**config.mk**
```make
export PLATFORM = ihp-sg13g2
export DESIGN_NAME = sb_rx_fsm
export DESIGN_NICKNAME = d
export VERILOG_FILES = /design/src/rtl/sb_pkg.sv /design/src/rtl/sb_rx_deser.sv /design/src/rtl/sb_rx_fsm.sv
export SDC_FILE = /design/constraint.sdc
export NUM_CORES = 1
export LEC_CHECK = 0
export BUFFER_PORTS_ARGS = -buffer_cell sg13g2_buf_2
export CORE_MARGIN = 20
export CORE_UTILIZATION = 50
export DETAILED_ROUTE_END_ITERATION = 10
export GPL_TIMING_DRIVEN = 0
export HOLD_SLACK_MARGIN = 0.1
export PLACE_DENSITY = 0.75
export SLEW_MARGIN = 20
export SYNTH_ARGS = -nofsm -noshare
export SYNTH_HDL_FRONTEND = slang
export SYNTH_SLANG_ARGS = --single-unit
```
**constraint.sdc**
```tcl
create_clock -name i_clk -period 2.4 [get_ports i_clk]
set_input_delay 0.12 -clock i_clk [delete_from_list [all_inputs] [get_ports i_clk]]
set_output_delay 0.12 -clock i_clk [all_outputs]
set_load 0.05 [all_outputs]
```
**src/rtl/sb_pkg.sv**
```systemverilog
// sb_pkg: sideband constants, opcodes, parity bit indices and receive FSM state type.
// Shared by the sideband transmit and receive sides; no ports.
package sb_pkg;
    localparam logic [63:0] SB_PATTERN_WORD  = 64'hAAAA_AAAA_AAAA_AAAA;
    localparam logic [4:0]  SB_OP_MEM_WR32   = 5'b00001;
    localparam logic [4:0]  SB_OP_MEM_WR64   = 5'b00011;
    localparam logic [4:0]  SB_OP_MSG_DATA   = 5'b11011;
    localparam logic [4:0]  SB_OP_MSG_NODATA = 5'b10010;
    localparam int          SB_CP_BIT        = 62;
    localparam int          SB_DP_BIT        = 63;

    typedef enum logic [1:0] {ST_IDLE, ST_DATA, ST_DELIVER} sb_rx_state_e;

    function automatic logic sb_has_data(input logic [4:0] opcode);
        return opcode inside {SB_OP_MEM_WR32, SB_OP_MEM_WR64, SB_OP_MSG_DATA};
    endfunction
endpackage

```
**src/rtl/sb_rx_deser.sv**
```systemverilog
// sb_rx_deser: LSB-first serial-to-64-bit deserializer with a registered word_done pulse.
// Ports: i_clk/i_rst_n clock and async active-low reset; i_ser_data/i_ser_valid serial bit
// and qualifier; o_word_done one-cycle pulse with o_word holding the completed word;
// o_busy high while a word is partially captured.
module sb_rx_deser (
    input  logic        i_clk,
    input  logic        i_rst_n,
    input  logic        i_ser_data,
    input  logic        i_ser_valid,
    output logic        o_word_done,
    output logic [63:0] o_word,
    output logic        o_busy
);
    logic [63:0] sr_q, sr_d;
    logic [5:0]  cnt_q, cnt_d;
    logic        done_q, done_d;

    always_comb begin
        sr_d   = i_ser_valid ? {i_ser_data, sr_q[63:1]} : sr_q;
        cnt_d  = i_ser_valid ? cnt_q + 6'd1 : cnt_q;
        done_d = i_ser_valid && (cnt_q == 6'd63);
    end

    always_ff @(posedge i_clk or negedge i_rst_n) begin
        if (!i_rst_n) begin
            sr_q   <= '0;
            cnt_q  <= '0;
            done_q <= 1'b0;
        end else begin
            sr_q   <= sr_d;
            cnt_q  <= cnt_d;
            done_q <= done_d;
        end
    end

    // The shift register still holds the full word during the done cycle, even if
    // the next word's first bit is being sampled at the following edge.
    assign o_word_done = done_q;
    assign o_word      = sr_q;
    assign o_busy      = |cnt_q;
endmodule

```
**src/rtl/sb_rx_fsm.sv**
```systemverilog
// sb_rx_fsm: sideband receive controller; pattern detection, header/data parsing, parity
// checks and valid/ack message hand-off.
// Ports: i_clk/i_rst_n clock and async active-low reset; i_ser_data/i_ser_valid serial input;
// i_pattern_detect_en selects pattern compare vs packet parse; i_msg_ack consumer accept;
// o_pattern_detected, o_parity_err, o_overflow one-cycle pulses; o_msg_valid with
// o_header/o_data/o_has_data held message; o_busy receiver activity.
module sb_rx_fsm
    import sb_pkg::*;
#(
    parameter int unsigned PATTERN_WORDS = 2
) (
    input  logic        i_clk,
    input  logic        i_rst_n,
    input  logic        i_ser_data,
    input  logic        i_ser_valid,
    input  logic        i_pattern_detect_en,
    input  logic        i_msg_ack,
    output logic        o_pattern_detected,
    output logic        o_msg_valid,
    output logic [63:0] o_header,
    output logic [63:0] o_data,
    output logic        o_has_data,
    output logic        o_parity_err,
    output logic        o_overflow,
    output logic        o_busy
);
    logic        word_done, deser_busy;
    logic [63:0] word;

    sb_rx_deser u_deser (
        .i_clk       (i_clk),
        .i_rst_n     (i_rst_n),
        .i_ser_data  (i_ser_data),
        .i_ser_valid (i_ser_valid),
        .o_word_done (word_done),
        .o_word      (word),
        .o_busy      (deser_busy)
    );

    sb_rx_state_e state_q, state_d;
    logic         wd_q, wd_d;
    logic [63:0]  w_q, w_d, hdr_q, hdr_d;
    logic [3:0]   pcnt_q, pcnt_d;
    logic         pat_q, pat_d, perr_q, perr_d, ovf_q, ovf_d;
    logic         valid_q, valid_d, has_data_q, has_data_d;
    logic [63:0]  header_q, header_d, data_q, data_d;

    always_comb begin
        // Input stage: the word is captured once more before the FSM acts on it.
        wd_d       = word_done;
        w_d        = word_done ? word : w_q;
        state_d    = state_q;
        hdr_d      = hdr_q;
        pcnt_d     = i_pattern_detect_en ? pcnt_q : 4'd0;
        pat_d      = 1'b0;
        perr_d     = 1'b0;
        ovf_d      = 1'b0;
        valid_d    = valid_q;
        header_d   = header_q;
        data_d     = data_q;
        has_data_d = has_data_q;
        case (state_q)
            ST_IDLE: if (wd_q) begin
                if (i_pattern_detect_en) begin
                    if (w_q == SB_PATTERN_WORD) begin
                        pat_d  = (pcnt_q == 4'(PATTERN_WORDS - 1));
                        pcnt_d = pat_d ? 4'd0 : pcnt_q + 4'd1;
                    end else begin
                        pcnt_d = 4'd0;
                    end
                end else begin
                    hdr_d = w_q;
                    if (w_q[SB_CP_BIT] != ^w_q[61:0]) begin
                        perr_d = 1'b1;
                    end else if (sb_has_data(w_q[4:0])) begin
                        state_d = ST_DATA;
                    end else if (w_q[SB_DP_BIT]) begin
                        perr_d = 1'b1;
                    end else begin
                        state_d    = ST_DELIVER;
                        valid_d    = 1'b1;
                        header_d   = w_q;
                        data_d     = '0;
                        has_data_d = 1'b0;
                    end
                end
            end
            ST_DATA: if (wd_q) begin
                if (hdr_q[SB_DP_BIT] != ^w_q) begin
                    perr_d  = 1'b1;
                    state_d = ST_IDLE;
                end else begin
                    state_d    = ST_DELIVER;
                    valid_d    = 1'b1;
                    header_d   = hdr_q;
                    data_d     = w_q;
                    has_data_d = 1'b1;
                end
            end
            ST_DELIVER: begin
                // Words completing while a message is held are dropped, even on the ack cycle.
                ovf_d = wd_q;
                if (i_msg_ack) begin
                    state_d = ST_IDLE;
                    valid_d = 1'b0;
                end
            end
            default: state_d = ST_IDLE;
        endcase
    end

    always_ff @(posedge i_clk or negedge i_rst_n) begin
        if (!i_rst_n) begin
            state_q    <= ST_IDLE;
            wd_q       <= 1'b0;
            w_q        <= '0;
            hdr_q      <= '0;
            pcnt_q     <= '0;
            pat_q      <= 1'b0;
            perr_q     <= 1'b0;
            ovf_q      <= 1'b0;
            valid_q    <= 1'b0;
            header_q   <= '0;
            data_q     <= '0;
            has_data_q <= 1'b0;
        end else begin
            state_q    <= state_d;
            wd_q       <= wd_d;
            w_q        <= w_d;
            hdr_q      <= hdr_d;
            pcnt_q     <= pcnt_d;
            pat_q      <= pat_d;
            perr_q     <= perr_d;
            ovf_q      <= ovf_d;
            valid_q    <= valid_d;
            header_q   <= header_d;
            data_q     <= data_d;
            has_data_q <= has_data_d;
        end
    end

    assign o_pattern_detected = pat_q;
    assign o_parity_err       = perr_q;
    assign o_overflow         = ovf_q;
    assign o_msg_valid        = valid_q;
    assign o_header           = header_q;
    assign o_data             = data_q;
    assign o_has_data         = has_data_q;
    assign o_busy             = (state_q != ST_IDLE) || deser_busy;
endmodule
```
==> metrics.txt, run 1 <==
Hold Path Origin i_ser_valid; design internal power 0.0123 W; Leak 1770 nW; Logic pwr share 15.4%; Final WS setup 0.140 ns; dpl ws -0.745 ns; maximum vdd drop 8.49 mV; crit-path max FO 8; Die Ht 282 µm; reg-to-reg endpoint o_header[21]; n_diodes 0; worst reg2reg path depth 15; pwr/cell area 458 nW/µm²; sequential fraction of the synthesis area 56.7%; clock net sink count 339; antenna-violating nets left 0; Tot GR Track Use 9.19%; Hold Path End u_deser.cnt_q[2]; Sw Pwr 0.00333 W; Final Hold Fails 0; min-delay worst type input port to flip-flop; largest net degree at the start of global routing 9; Fillers 2731; count of final setup violators 0; DRT Pass-1 Iters 4; Std-Cell Rows 63; fin nets 1573; CTS tree built; Slew HR 87.1%; area growth from synthesis to layout 16.3%; Via density 6.43; yosys warns 1; outcome finished, final reports clean; syn nets 1249; Sw Ratio 21.4%; worst path required time 2.60 ns; post-route minimum period 2.26 ns; DR WL/cell 36.0 µm; io pins 140; Well Taps 0; synthesized area 29300 µm²; vias 10.1k; Seq pwr share 53.3%; Core Region 57500 µm²; clk slew on worst S/H paths 0.03 ns; FMAX 443 MHz; total grt overflow 0; hold depth 3; share of cells above drive strength 1 18.3%; number of synthesized register bits 339; Util after Layout 59.2%; Initial Utilization 50.9%; flop2flop setup slack 0.14 ns; TritonCTS Buffers 52; max-fanout violation count 0; HPWL Detailed 43700 µm; RSZ-0062 raised after global routing no; die footprint 79500 µm²; Routability Congestion 0.535; slew of the pin with the lowest slew margin 0.324 ns; initial drt markers 417; final wirelength 56600 µm; Mapped Avg Cell Area 23.6 µm²; Gate Count Post-Synth 1243; Slew Limit Fails 0; H-tree Lvls 3; Post-Route Skew 0.0114 ns; initial antenna violation count 0; die width 282 µm; Root Driver buf_8; unique cell type count in the Yosys netlist 28; Max Cap Viol 0; CP Launch Type flip-flop; vias in the first global route 10.8k; endpoint class of the critical path flip-flop; share of the clock period used by the worst path 94.1%; Arr. time, crit path 2.46 ns; deepest clock path buffer count 3; drc violations 0; Hold Worst Slack 0.138 ns; first-pass GRT wire length 84200 µm; worst-skew pair later-pin latency 0.32 ns; worst setup path category flip-flop to flip-flop; worst r2r src w_q[34]; I/O Buffers 138; clock power share 31.3%
==> synthesized netlist by cell type (all sizes together) <==
library cell | number | area share [%]
a21o | 2 | 0.087
xor2 | 14 | 0.69
a21oi | 68 | 2.1
mux2 | 363 | 23
nand2 | 37 | 0.92
nor3 | 5 | 0.18
and2 | 58 | 1.8
xnor2 | 57 | 2.8
a22oi | 1 | 0.037
nand2b | 10 | 0.31
nand4 | 7 | 0.26
nor4 | 10 | 0.37
a221oi | 1 | 0.050
buf | 128 | 7.8
dfrbpq | 339 | 57
nand3 | 9 | 0.28
inv | 81 | 1.5
nor2 | 18 | 0.45
o21ai | 29 | 0.90
or2 | 3 | 0.093
nand3b | 1 | 0.043
nor2b | 2 | 0.062
==> critical path: stages (launching register included) <==
cell      delay (ns)
dfrbpq_1        0.19
buf_8           0.09
xor2_1          0.12
xnor2_1         0.12
xnor2_1         0.12
xnor2_1         0.14
xnor2_1         0.14
xnor2_1         0.14
buf_8           0.11
buf_4           0.14
mux2_2          0.23
buf_16          0.09
buf_8           0.12
buf_16          0.09
buf_2           0.14
mux2_1          0.16
==> how the worst max path moves through the flow <==
stage	slack, ns	from	cells past startpoint	to
2_1_floorplan	0.73	w_q[10]	12	o_header[15]
3_3_place_gp	-2.06	i_rst_n	1	o_header[8]
3_5_place_dp	-0.75	w_q[34]	15	o_header[30]
4_1_cts	0.03	w_q[51]	15	o_data[42]
5_1_grt	0.00003	w_q[0]	15	o_data[27]
6_report	0.14	w_q[34]	15	o_header[21]
==> what timing repair did <==
item | in CTS | in global routing
setup endpoints to repair | 106 | 80
pin swaps | 0 | 2
hold buffers | 3 | 0
gates resized for setup | 17 | 8
hold endpoints to repair | 5 | 0
setup buffers | 0 | 1
==> placed cells by master, fill, tap and decap left out, types with 37 or more instances in the layout <==
| master | n |
|---|---|
| dfrbpq_1 | 339 |
| inv_1 | 81 |
| buf_1 | 169 |
| mux2_1 | 361 |
| buf_8 | 64 |
| a21oi_1 | 68 |
| buf_16 | 61 |
| and2_1 | 58 |
| xnor2_1 | 57 |
| nand2_1 | 37 |
| buf_2 | 148 |
==> flip-flops by register name, summed over array words and instances, names as in the netlist, 2 cells and up <==
name / flops
pcnt_q: 4
state_q: 2
u_deser.o_word: 64
o_data: 64
o_header: 64
u_deser.cnt_q: 6
hdr_q: 64
w_q: 64
==> cells by family (layout without fill, tap and decap cells) <==
family,after synthesis,in the layout,share of synthesized area (%)
flip-flops,339,339,56.7
buffers and inverters,209,537,9.33
XOR/XNOR,71,71,3.52
multiplexers,363,363,22.5
AO/OA/AOI/OAI,101,101,3.18
AND/OR/NAND/NOR,160,160,4.76
==> power groups by stage <==
stage / Combinational, W / Sequential (W) / Clock, W
after CTS: 0.00238 / 0.00830 / 0.00489
after global routing: 0.00255 / 0.00834 / 0.00509
after floorplan: 0.00124 / 0.00855 / 0
after detailed placement: 0.00233 / 0.00836 / 0
final: 0.00239 / 0.00831 / 0.00488
after global placement: 0.00208 / 0.00844 / 0
==> cell type report <==
type / count / area [µm²] / area share [%]
buffer: 128 / 2290 / 6.73
clock buffer: 58 / 2430 / 7.15
inverter: 81 / 441 / 1.29
multi-input combinational: 695 / 9940 / 29.2
sequential: 339 / 16600 / 48.8
timing repair buffer: 270 / 2330 / 6.84
==> routing by layer <==
layer | wire length (µm) | GRT usage, %
Metal5 | 8 | 0
Metal4 | 1200 | 0.113
Metal3 | 25800 | 15.0
Metal2 | 29700 | 22.4
==> metrics by stage <==
step           total power (W)  instances  TNS (ns)  cell area (µm²)
5_1_grt                 0.0160       1571         0            34000
4_1_cts                 0.0156       1570         0            34000
3_3_place_gp            0.0105       1381   -663.66            30500
2_1_floorplan          0.00978       1243         0            29300
6_report                0.0156       1571         0            34000
3_5_place_dp            0.0107       1509    -56.37            31500
Note: power is estimated with default switching activity, not from simulation.
==> run 2: changes to the inputs <==
ABC_CLOCK_PERIOD_IN_PS = 2400   (was default)
REMOVE_ABC_BUFFERS = 1   (was default)
==> metrics.txt, run 2 (same netlist as run 1, synthesis figures left out) <==
Util after Layout 56.3% (-2.9 points); multi-input combinational cell area 9950 µm² (about the same); most common cell after layout, fill and taps aside mux2_1; Final Power 0.0155 W (-0.34%); die footprint 79500 µm² (unchanged); Tot GR Track Use 8.98% (-0.20 points); clock net sink count 339 (unchanged); Metal4 WL 990 µm (-18%); Routability Congestion 0.523 (-2.2%); largest net degree at the start of global routing 9 (unchanged); worst path required time 2.60 ns (about the same); DRT Pass-1 Iters 4 (unchanged); antenna-violating nets left 0 (unchanged); TritonCTS Buffers 52 (unchanged); Via density 6.45 (+0.33%); HPWL Detailed 41100 µm (-5.9%); worst setup path category flip-flop to flip-flop; Fillers 2853 (+4.5%); Sw Ratio 21.7% (+0.31 points); endpoint class of the critical path flip-flop; Core Region 57500 µm² (unchanged); Hold Path Origin i_ser_valid; most frequent cells in the layout mux2_1, dfrbpq_1, buf_1; reg-to-reg endpoint o_header[60]; max-fanout violation count 0 (unchanged); worst reg2reg path depth 14 (-1); total grt overflow 0 (unchanged); clk slew on worst S/H paths 0.03 ns (about the same); CTS tree built; share of the clock period used by the worst path 94.5% (+0.36 points); Slew HR 84.5% (-2.5 points); Initial Utilization 50.9% (unchanged); Leak 1820 nW (+3.0%); Die Ht 282 µm (unchanged); Root Driver buf_8; most used cell, CP xnor2_1; WL Metal3 24900 µm (-3.2%); Final Hold Fails 0 (unchanged); post-route minimum period 2.27 ns (+0.00859 ns); first-pass GRT wire length 82100 µm (-2.5%); Logic pwr share 14.7% (-0.7 points); hold depth 3 (unchanged); critical path cell sequence xnor2_1 > xnor2_1 > xnor2_1 > xnor2_1 > xnor2_1 > xnor2_1 > buf_8 > buf_4 > buf_4 > mux2_2 > buf_4 > buf_8 > buf_2 > mux2_1; CP Launch Type flip-flop; Metal2 wire length 29300 µm (-1.2%); Max Cap Viol 0 (unchanged); Sw Pwr 0.00337 W (+1.1%); crit-path max cell delay 0.24 ns (about the same); die width 282 µm (unchanged); DR WL/cell 37.1 µm (+2.9%); drc violations 0 (unchanged); Well Taps 0 (unchanged); min-delay worst type input port to flip-flop; n_diodes 0 (unchanged); slew of the pin with the lowest slew margin 0.388 ns (+0.0638 ns); top sig layer Metal5; design internal power 0.0122 W (-0.73%); deepest clock path buffer count 3 (unchanged); clock power share 31.5% (+0.2 points); vias 9605 (-5.0%); io pins 140 (unchanged); final wirelength 55200 µm (-2.5%); count of final setup violators 0 (unchanged); Slew Limit Fails 0 (unchanged); area growth from synthesis to layout 10.5%; Seq pwr share 53.8% (+0.5 points); crit-path max FO 8 (unchanged); setup TNS 0 ns (unchanged); initial antenna violation count 0 (unchanged); H-tree Lvls 3 (unchanged); dpl cell area 29500 µm² (-6.4%); vias in the first global route 10.4k (-3.4%); storage element area 16700 µm² (+0.49%); Post-Route Skew 0.00987 ns (-0.00153 ns); outcome finished, final reports clean; Arr. time, crit path 2.47 ns (about the same); share of cells above drive strength 1 18.5% (+0.28 points); I/O Buffers 139 (+0.72%); flop2flop setup slack 0.13 ns (about the same); maximum vdd drop 8.48 mV (about the same); fin nets 1490 (-5.3%); Hold Path End u_deser.o_word[23]; worst r2r src w_q[24]; worst-skew pair later-pin latency 0.32 ns (about the same); initial drt markers 378 (-9.4%); pwr/cell area 480 nW/µm² (+4.8%); Std-Cell Rows 63 (unchanged); Slowest cell on crit path dfrbpq_2; FMAX 441 MHz (-0.38%); fin area 32400 µm² (-4.9%)
==> run 2: cell types whose count changed in the layout (fill, tap and decap cells not counted), sizes merged <==
cell / before / now
buf: 453 / 370
==> run 2: per-layer routing <==
metal | GRT usage [%] | vias to the layer above
Metal4 | 0.329 | 2
Metal3 | 14.6 | 97
Metal2 | 21.8 | 4573
Metal1 | - | 4933
Metal5 | 0 | -
==> run 2: cell type report <==
class,instances,area share [%]
multi-input cells,695,30.8
inverters,81,1.36
repair buffers,315,8.81
clock buffers,58,7.52
flip-flops and latches,339,51.6
==> run 2: worst max path at each step <==
stage / from / to / slack, ns / depth (start not counted)
CTS: w_q[51] / o_header[52] / 0.02 / 14
finish: w_q[24] / o_header[60] / 0.13 / 14
detailed placement: state_q[1] / o_header[20] / -1.09 / 15
floorplan: state_q[0] / o_data[0] / -2.21 / 5
global placement: state_q[0] / o_data[23] / -4.45 / 5
global route: w_q[24] / o_data[38] / -0.009 / 12
==> run 2: worst max-delay path: cells and delay by family, from the launching register on <==
family / cells / cell delay [ns]
muxes: 2 / 0.39
buffers and inverters: 6 / 0.69
xor gates and xnor gates: 6 / 0.84
DFF: 1 / 0.24
==> run 2: power by group through the flow <==
stage	Sequential (W)	Combinational, W	Clock, W
6_report	0.00836	0.00228	0.00489
5_1_grt	0.00840	0.00246	0.00513
4_1_cts	0.00836	0.00222	0.00492
3_5_place_dp	0.00842	0.00211	0
3_3_place_gp	0.00848	0.00115	0
2_1_floorplan	0.00855	0.000696	0
==> run 2: per-stage QoR <==
stage | hold slack [ns] | cells | worst slack [ns]
after floorplan | 0.193 | 1115 | -2.21
after global placement | 0.272 | 1254 | -4.45
after CTS | 0.175 | 1481 | 0.0243
final | 0.192 | 1488 | 0.132
after detailed placement | 0.277 | 1420 | -1.09
after global routing | 0.179 | 1488 | -0.00934
==> run 2: repair_timing <==
| item | 4_1_cts | 5_1_grt |
|---|---|---|
| pin swaps | 4 | 13 |
| gates cloned | 0 | 0 |
| endpoints found under the hold margin | 5 | 0 |
| setup buffers | 1 | 7 |
| setup endpoints to repair | 131 | 79 |
| hold buffers | 3 | 0 |
| gates resized for setup | 73 | 38 |
